--- src/rtl/bus_router_pkg.sv ---
// Shared types and destination decode for bus_rr_router.
package bus_router_pkg;

  localparam int unsigned ADDR_W    = 8;
  localparam int unsigned MAX_DRVRS = 16;
  localparam int unsigned SRC_W     = 4;

  typedef enum logic [2:0] {
    IDLE  = 3'd0,
    POP   = 3'd1,
    ROUTE = 3'd2,
    WAIT  = 3'd3,
    PUSH  = 3'd4
  } state_t;

  typedef struct packed {
    logic                 valid;
    logic [MAX_DRVRS-1:0] mask;
  } route_t;

  // Target mask for a destination id; broadcast reaches every device but the source.
  function automatic route_t dest_mask(input logic [ADDR_W-1:0] id,
                                       input logic [SRC_W-1:0]  src,
                                       input int unsigned       drvrs,
                                       input logic [ADDR_W-1:0] bcast);
    route_t r;
    r.valid = 1'b0;
    r.mask  = '0;
    if (id == bcast) begin
      for (int unsigned i = 0; i < MAX_DRVRS; i++) begin
        r.mask[SRC_W'(i)] = (i < drvrs) && (i != 32'(src));
      end
      r.valid = 1'b1;
    end else if ((32'(id) < drvrs) && (id != ADDR_W'(src))) begin
      r.mask[id[SRC_W-1:0]] = 1'b1;
      r.valid = 1'b1;
    end
    return r;
  endfunction

endpackage

--- src/rtl/rr_arbiter.sv ---
// Round-robin / fixed-priority request selector with a registered grant pointer.
module rr_arbiter #(
  parameter int unsigned N = 4
) (
  input  logic                 clk,
  input  logic                 reset,
  input  logic [N-1:0]         req,
  input  logic                 mode,
  input  logic                 advance,
  input  logic [$clog2(N)-1:0] last_grant,
  output logic [N-1:0]         grant,
  output logic [$clog2(N)-1:0] grant_idx,
  output logic                 any
);

  localparam int unsigned IW = $clog2(N);

  logic [IW-1:0] ptr;

  // Pointer holds the most recent grant; reset value gives index 0 first priority.
  always_ff @(posedge clk or posedge reset) begin
    if (reset) begin
      ptr <= IW'(N - 1);
    end else if (advance) begin
      ptr <= last_grant;
    end
  end

  // First pending request, searched from ptr+1 (round-robin) or from 0 (fixed).
  always_comb begin
    logic        found;
    int unsigned cand;
    found     = 1'b0;
    grant     = '0;
    grant_idx = '0;
    any       = |req;
    for (int unsigned i = 0; i < N; i++) begin
      cand = mode ? ((32'(ptr) + 32'd1 + i) % N) : i;
      if (!found && req[IW'(cand)]) begin
        found             = 1'b1;
        grant_idx         = IW'(cand);
        grant[IW'(cand)]  = 1'b1;
      end
    end
  end

endmodule

--- src/rtl/bus_rr_router.sv ---
// Multi-device packet router: arbitrates source FIFOs, decodes the destination
// id in the packet's top byte, and pushes to one device or broadcasts.
// Optional statistics counters: define BUS_ROUTER_STATS_EN.
module bus_rr_router
  import bus_router_pkg::*;
#(
  parameter int unsigned DRVRS     = 4,
  parameter int unsigned PCKG_SZ   = 16,
  parameter logic [7:0]  BROADCAST = 8'hFF,
  parameter bit          ARB_MODE  = 1'b1
) (
  input  logic                       clk,
  input  logic                       reset,
  input  logic [DRVRS-1:0]           pndng,
  input  logic [DRVRS*PCKG_SZ-1:0]   D_pop,
  output logic [DRVRS-1:0]           pop,
  input  logic [DRVRS-1:0]           full,
  output logic [DRVRS-1:0]           push,
  output logic [DRVRS*PCKG_SZ-1:0]   D_push,
  output logic                       err
`ifdef BUS_ROUTER_STATS_EN
  ,
  output logic [DRVRS*16-1:0]        tx_count,
  output logic [15:0]                drop_count
`endif
);

  localparam int unsigned IDX_W = $clog2(DRVRS);

  state_t             state;
  logic [IDX_W-1:0]   src;
  logic [PCKG_SZ-1:0] pkt;
  logic [DRVRS-1:0]   mask;
  logic               route_ok;

  logic [DRVRS-1:0]   grant;
  logic [IDX_W-1:0]   grant_idx;
  logic               any;
  logic               advance;
  route_t             route;

  // Pointer moves past the source once its packet is delivered or dropped.
  always_comb begin
    advance = (state == PUSH) || ((state == ROUTE) && !route_ok);
  end

  // Destination decode of the selected source's head word.
  always_comb begin
    route = dest_mask(D_pop[src*PCKG_SZ + (PCKG_SZ - ADDR_W) +: ADDR_W],
                      SRC_W'(src), DRVRS, BROADCAST);
  end

  rr_arbiter #(
    .N(DRVRS)
  ) u_arb (
    .clk       (clk),
    .reset     (reset),
    .req       (pndng),
    .mode      (ARB_MODE),
    .advance   (advance),
    .last_grant(src),
    .grant     (grant),
    .grant_idx (grant_idx),
    .any       (any)
  );

  // Packet FSM: select, pop, decode, wait for room, push.
  always_ff @(posedge clk or posedge reset) begin
    if (reset) begin
      state    <= IDLE;
      src      <= '0;
      pkt      <= '0;
      mask     <= '0;
      route_ok <= 1'b0;
      pop      <= '0;
      push     <= '0;
      D_push   <= '0;
      err      <= 1'b0;
    end else begin
      pop  <= '0;
      push <= '0;
      err  <= 1'b0;
      case (state)
        IDLE: begin
          if (any) begin
            src   <= grant_idx;
            pop   <= grant;
            state <= POP;
          end
        end
        POP: begin
          pkt      <= D_pop[src*PCKG_SZ +: PCKG_SZ];
          mask     <= route.mask[DRVRS-1:0];
          route_ok <= route.valid && (|route.mask);
          err      <= !(route.valid && (|route.mask));
          state    <= ROUTE;
        end
        ROUTE: begin
          if (!route_ok) begin
            state <= IDLE;
          end else if ((mask & full) == '0) begin
            push   <= mask;
            D_push <= {DRVRS{pkt}};
            state  <= PUSH;
          end else begin
            state <= WAIT;
          end
        end
        WAIT: begin
          if ((mask & full) == '0) begin
            push   <= mask;
            D_push <= {DRVRS{pkt}};
            state  <= PUSH;
          end
        end
        PUSH: begin
          state <= IDLE;
        end
        default: begin
          state <= IDLE;
        end
      endcase
    end
  end

`ifdef BUS_ROUTER_STATS_EN
  // Saturating per-source delivery and drop counters.
  always_ff @(posedge clk or posedge reset) begin
    if (reset) begin
      tx_count   <= '0;
      drop_count <= '0;
    end else begin
      if ((state == PUSH) && (tx_count[src*16 +: 16] != 16'hFFFF)) begin
        tx_count[src*16 +: 16] <= tx_count[src*16 +: 16] + 16'd1;
      end
      if ((state == ROUTE) && !route_ok && (drop_count != 16'hFFFF)) begin
        drop_count <= drop_count + 16'd1;
      end
    end
  end
`endif

endmodule
--- config.mk ---
export PLATFORM = ihp-sg13g2
export DESIGN_NAME = bus_rr_router
export DESIGN_NICKNAME = d
export VERILOG_FILES = /design/src/rtl/bus_router_pkg.sv /design/src/rtl/rr_arbiter.sv /design/src/rtl/bus_rr_router.sv
export SDC_FILE = /design/constraint.sdc
export NUM_CORES = 1
export LEC_CHECK = 0
export ABC_AREA = 1
export ABC_CLOCK_PERIOD_IN_PS = 1650
export BUFFER_PORTS_ARGS = -buffer_cell sg13g2_buf_4
export CORE_MARGIN = 25
export CORE_UTILIZATION = 51
export DETAILED_ROUTE_END_ITERATION = 6
export GPL_TIMING_DRIVEN = 0
export PLACE_DENSITY_LB_ADDON = 0.08
export SLEW_MARGIN = 20
export SYNTH_ARGS = -nofsm -noshare
export SYNTH_HDL_FRONTEND = slang
export SYNTH_HIERARCHICAL = 1
export SYNTH_SLANG_ARGS = --single-unit
--- constraint.sdc ---
create_clock -name clk -period 1.65 [get_ports clk]
set_clock_uncertainty 0.2 [all_clocks]
set_input_delay 0.2475 -clock clk [delete_from_list [all_inputs] [get_ports clk]]
set_output_delay 0.2475 -clock clk [all_outputs]
set_load 0.01 [all_outputs]
==> results of run 1 <==
[stage by stage]
step           hold WS, ps  std cells  cell area [um^2]  TNS, ps  power [mW]
6_report             36.42        674              8916        0       7.003
4_1_cts              29.01        653              8609        0       6.737
3_5_place_dp         83.97        632              8363    -1841       6.199
2_1_floorplan        67.46        462              6069        0       4.594
3_3_place_gp         79.98        608              8188   -11620       5.963
5_1_grt              16.42        674              8916   -74.72       7.481
[state kept, by name, summed over array words and instances, names as in the netlist]
| name | count |
|---|---|
| D_push | 16 |
| pkt | 16 |
| mask | 4 |
| pop | 4 |
| push | 4 |
| state | 3 |
| src | 2 |
| u_arb/ptr | 2 |
| err | 1 |
| route_ok | 1 |
[cell type report]
| type | count | share of cell area [%] |
|---|---|---|
| multi-input combinational | 304 | 30.20 |
| timing repair buffer | 202 | 30.08 |
| sequential | 53 | 29.20 |
| buffer | 61 | 5.963 |
| inverter | 38 | 2.584 |
| clock buffer | 9 | 1.465 |
| tie | 4 | 0.3256 |
| clock inverter | 3 | 0.1832 |
[cells by family (layout without fill, tap and decap cells)]
logic type / after synthesis / after routing / share of synthesized area, %
muxes: 8 / 8 / 2.400
other: 1 / 4 / 0.1200
AOI/OAI and AO/OA: 39 / 39 / 6.148
DFF: 53 / 53 / 42.94
and+or+nand+nor: 257 / 257 / 35.07
buffers and inverters: 101 / 313 / 13.32
[what timing repair did]
item | in CTS | in global routing
endpoints found under the setup margin | 13 | 18
setup buffers | 9 | 23
endpoints found under the hold margin | 0 | 0
resized for setup | 12 | 35
pin swaps | 5 | 18
[path summary, 6_finish.rpt]
check	end	cells past startpoint	from	slack, ps
hold / removal	u_arb/ptr[0]$_DFFE_PP1P_	2	reset	40
hold reg to reg	push[3]$_DFF_PP0_	1	mask[3]$_DFFE_PP0P_	100
min in group clk	push[3]$_DFF_PP0_	1	mask[3]$_DFFE_PP0P_	100
max in group asynchronous	D_push[56]$_DFFE_PP0P_	5	reset	540
setup / recovery	mask[3]$_DFFE_PP0P_	13	src[1]$_DFFE_PP0P_	60
setup reg to reg	mask[3]$_DFFE_PP0P_	13	src[1]$_DFFE_PP0P_	60
[Yosys cell counts]
library cell,count
buf_8,4
nor4_1,1
o21ai_1,17
nor3_1,8
inv_2,4
nor2_2,9
inv_8,1
buf_1,54
buf_2,2
nor2b_2,1
mux2_1,8
nand3_1,46
tiehi,1
a22oi_1,4
nand4_1,7
nand2_2,9
nand2_1,128
buf_16,1
nor3_2,1
nor2b_1,15
a21oi_2,1
nand3b_1,2
nor2_1,27
a221oi_1,1
buf_4,2
dfrbpq_1,53
a21oi_1,16
and2_1,2
nand2b_2,1
inv_1,33
[critical path, delay by kind of cell, from the launching register on]
family | cells | cell delay, ps
buffers and inverters | 3 | 310
flip-flops | 1 | 240
AND/OR/NAND/NOR | 10 | 730
[metal layers]
layer	global-route usage (%)	up-vias	wire (um)
Metal3	13.68	97	7401
Metal2	21.78	1618	8831
Metal1	-	1904	-
Metal5	0	-	12
Metal4	0.03511	2	375
[where the power goes]
| part | switching (mW) | internal [mW] | total, mW |
|---|---|---|---|
| registers | 0.249 | 2.47 | 2.72 |
| clock network | 0.259 | 0.206 | 0.466 |
| logic | 1.87 | 1.94 | 3.82 |
| total | 2.38 | 4.62 | 7.00 |
==> flow_summary_export.csv, run 1 <==
group,metric,value,unit
outcome,status,"finished, final reports clean",
finish,drive_gt1_share,32.94,%
critical_path,cp.required,1570,ps
timing,worst_slack,62.74,ps
grt,grt_start_max_net_pins,9,
logic_synthesis,synth_top_area_share,42.94,%
critical_path,critical-path-max-stage-delay,240,ps
placement,globalplace.congestion,0.5562,
logic_synthesis,syn_inst,459,
placement,dp_hpwl,13.65,mm
power_and_ir_drop,cellLeakagePower,233.6,nW
logic_synthesis,synth_area,0.006047,mm^2
timing,worst_slew_pin_slew,262.9,ps
placement,place_ws,-204.4,ps
timing,max_freq,630.0,MHz
timing,max_slew_margin,89.52,%
clock_tree,numCtsBuffers,9,
clock_tree,clkLatencyLatePin,230,ps
finish,filler_cell_count,509,
critical_path,slowest_stage,"dfrbpq_2",
clock_tree,clock_path_buffers,2,
finish,seq_area,0.002604,mm^2
timing,hold_viol_final,0,
die,dieHeight,158.9,um
logic_synthesis,synth_area_leaders,"dfrbpq_1 43%, nand2_1 15%, nand3_1 6.9%, buf_1 6.5%, nor2_1 3.2%",
logic_synthesis,syn-mean-instance-area,13.18,um^2
die,std_cell_rows,28,
clock_tree,clock_sinks,53,
hold_path,hp-class,"in -> async",
timing,min_period,1587,ps
critical_path,arrival,1500,ps
timing,rsz0062_at_grt,"yes",
grt,grt_pass1_wl,24.91,mm
critical_path,crit_type,"reg -> reg",
finish,final_nets,747,
detailed_routing,drtIter0Drc,240,
clock_tree,h-tree-depth,3,
grt,grt_pass1_vias,3534,
timing,fin_crit_sh,96.20,%
critical_path,crit_chain,"buf_1 -> nor2_2 -> buf_4 -> nand2_1 -> nand2_1 -> nor2_2 -> buf_4 -> nor2_2 -> nor2b_2 -> nand3_1 -> nand2_1 -> nand2_1 -> nand2_1",
clock_tree,path_clk_slew,50,ps
die,start_util,52.90,%
timing,maxSlewViolCount,0,
finish,final_cell_mix,"161 x buf_4, 118 x nand2_1, 96 x buf_1, 49 x dfrbpq_1, 46 x nand3_1",
power_and_ir_drop,powerDensity,785.4,mW/mm^2
detailed_routing,vias,3621,
die,die_x,158.9,um
clock_tree,cts_hold_buf,0,
finish,area_growth,47.43,%
logic_synthesis,yosys_warnings,4,
detailed_routing,post_drt_via_cell_ratio,5.372,
detailed_routing,drt_wl_total,16.62,mm
detailed_routing,ant_nets,0,
logic_synthesis,yosysSeqAreaShare,42.94,%
timing,drv_fanout,0,
detailed_routing,drc,0,
logic_synthesis,yosysUniqueCellTypes,30,
die,taps,0,
grt,antenna_found_initial,0,
logic_synthesis,synth-seq-cells,53,
grt,grt_usage,8.650,%
critical_path,crit_fanout,7,
critical_path,crit_top_cell,"nand2_1",
finish,final_core_util,78.00,%
power_and_ir_drop,ir_drop,10.46,mV
detailed_routing,firstDrtPassIters,4,
finish,multiInputGateArea,0.002693,mm^2
logic_synthesis,synth_top_area_cell,"dfrbpq_1",
clock_tree,root_buffer,"buf_4",
detailed_routing,wl_per_cell,24.66,um
grt,overflow,0,
clock_tree,tritoncts,"done",
timing,setup_viol,0,
finish,layout_commonest_cell,"buf_4",
placement,port_buffers,146,
die,boundaryPins,147,
critical_path,worst_setup_path_start_kind,"flip-flop",
finish,antennaDiodeCount,0,
flow_run,drv_cap,0,
critical_path,critPathCaptureType,"flip-flop",
die,die_area,0.02525,mm^2
die,core_area,0.01143,mm^2
No activity file was read; power rests on OpenSTA's default activity.
==> inputs of run 2 (changes only) <==
CORE_UTILIZATION = 45   (was 51)
SLEW_MARGIN = unset   (was 20)
==> flow_summary_export.csv, run 2 (synthesis results as in run 1) <==
group,metric,value,unit
timing,hold_viol_final,0,
die,taps,0,
finish,final_core_util,67.97,%
timing,hold_ws,38.53,ps
placement,dp_hpwl,13.64,mm
finish,filler_cell_count,684,
die,dieHeight,165.9,um
clock_tree,numCtsBuffers,9,
detailed_routing,post_drt_via_cell_ratio,5.138,
grt,grt_pass1_vias,3540,
clock_tree,tritoncts,"done",
detailed_routing,ant_nets,0,
critical_path,crit_type,"reg -> reg",
flow_run,drv_cap,0,
grt,grt_usage,7.867,%
die,std_cell_rows,30,
clock_tree,path_clk_slew,50,ps
power_and_ir_drop,powerDensity,779.9,mW/mm^2
timing,max_slew_margin,90.21,%
detailed_routing,drc,0,
clock_tree,clock_sinks,53,
clock_tree,root_buffer,"buf_4",
detailed_routing,metal3_length,7.520,mm
placement,port_buffers,146,
clock_tree,clock_path_buffers,2,
die,core_area,0.01306,mm^2
finish,seq_area,0.002604,mm^2
critical_path,cp.required,1570,ps
placement,globalplace.congestion,0.5654,
timing,min_period,1545,ps
detailed_routing,drt_wl_total,16.42,mm
grt,grt_pass1_wl,24.66,mm
detailed_routing,wl_per_cell,24.36,um
clock_tree,h-tree-depth,3,
hold_path,hp-class,"in -> async",
finish,final_nets,747,
finish,antennaDiodeCount,0,
timing,setup_viol,0,
die,start_util,46.29,%
detailed_routing,firstDrtPassIters,4,
die,boundaryPins,147,
finish,multiInputGateArea,0.002707,mm^2
clock_tree,clkLatencyLatePin,230,ps
finish,drive_gt1_share,33.53,%
timing,drv_fanout,0,
critical_path,critPathCaptureType,"flip-flop",
finish,largestRegisters,"D_push: 16 flops, pkt: 16 flops",
finish,layout_commonest_cell,"buf_4",
power_and_ir_drop,cellLeakagePower,326.8,nW
timing,maxSlewViolCount,0,
finish,area_growth,46.83,%
detailed_routing,vias,3463,
die,die_x,165.9,um
grt,grt_start_max_net_pins,9,
critical_path,arrival,1460,ps
timing,fin_crit_sh,93.66,%
die,die_area,0.02753,mm^2
finish,final_cell_mix,"166 x buf_4, 119 x nand2_1, 95 x buf_1, 49 x dfrbpq_1, 46 x nand3_1",
critical_path,worst_setup_path_start_kind,"flip-flop",
outcome,status,"finished, final reports clean",
timing,worst_slew_pin_slew,245.5,ps
critical_path,crit_fanout,8,
detailed_routing,dr_wl_metal4,267,um
power_and_ir_drop,ir_drop,9.625,mV
grt,overflow,0,
detailed_routing,drtIter0Drc,207,
grt,antenna_found_initial,0,
detailed_routing,routedLengthmetal2,8.632,mm
timing,max_freq,647.1,MHz
[run 2: critical path, stage by stage, from the launching register on]
cell and delay, ps:
dfrbpq_2 220, buf_16 90, inv_8 30, nor2_2 80, buf_8 90, buf_4 120, nand2_1 60, nand2_1 50
nor2_2 60, nor2_2 50, nor2b_2 150, nand3_1 90, nand2_1 60, nand2_1 60, nand2_1 40
[run 2: worst paths after layout]
kind	slack, ps	from	cells past startpoint	endpoint
hold / removal	40	reset	2	u_arb/ptr[0]$_DFFE_PP1P_
setup / recovery	100	src[0]$_DFFE_PP0P_	14	mask[3]$_DFFE_PP0P_
min in group clk	100	mask[0]$_DFFE_PP0P_	1	push[0]$_DFF_PP0_
max in group asynchronous	410	reset	6	D_push[62]$_DFFE_PP0P_
setup reg to reg	100	src[0]$_DFFE_PP0P_	14	mask[3]$_DFFE_PP0P_
hold reg to reg	100	mask[0]$_DFFE_PP0P_	1	push[0]$_DFF_PP0_
[run 2: timing repair]
action	4_1_cts	5_1_grt
endpoints found under the setup margin	19	18
setup buffers	10	21
hold buffers	0	0
pin swaps	4	15
resized for setup	15	29
cloned	0	0
[run 2: area by class of cell]
| cell class | instances | share of cell area [%] |
|---|---|---|
| clock inverters | 3 | 0.1839 |
| clock buffers | 9 | 1.471 |
| plain buffers | 62 | 6.253 |
| multi-input cells | 304 | 30.49 |
| tie cells | 4 | 0.3269 |
| inverters | 38 | 2.595 |
| flip-flops and latches | 53 | 29.32 |
| repair buffers | 201 | 29.36 |
[run 2: layer usage]
layer	global-route usage, %	share of wire (%)
Metal4	0.1438	1.6
Metal3	13.18	46
Metal5	0	0
Metal2	18.74	53
[run 2: where the power goes]
| group | switching [mW] | internal (mW) | total [mW] |
|---|---|---|---|
| clock network | 0.263 | 0.206 | 0.470 |
| logic | 1.84 | 1.90 | 3.75 |
| registers | 0.239 | 2.47 | 2.71 |
| total | 2.35 | 4.58 | 6.92 |
[run 2: through the flow]
| stage | instance area [um^2] | std cells | setup slack, ps | total power [mW] | setup TNS (ps) |
|---|---|---|---|---|---|
| 3_3_place_gp | 8188 | 608 | -285.2 | 5.995 | -13860 |
| 3_5_place_dp | 8363 | 632 | -229.8 | 6.183 | -2478 |
| 4_1_cts | 8624 | 654 | 12.55 | 6.747 | 0 |
| 5_1_grt | 8880 | 674 | -19.28 | 7.423 | -30.92 |
| 6_report | 8880 | 674 | 104.6 | 6.925 | 0 |
| 2_1_floorplan | 6069 | 462 | 102.3 | 4.594 | 0 |
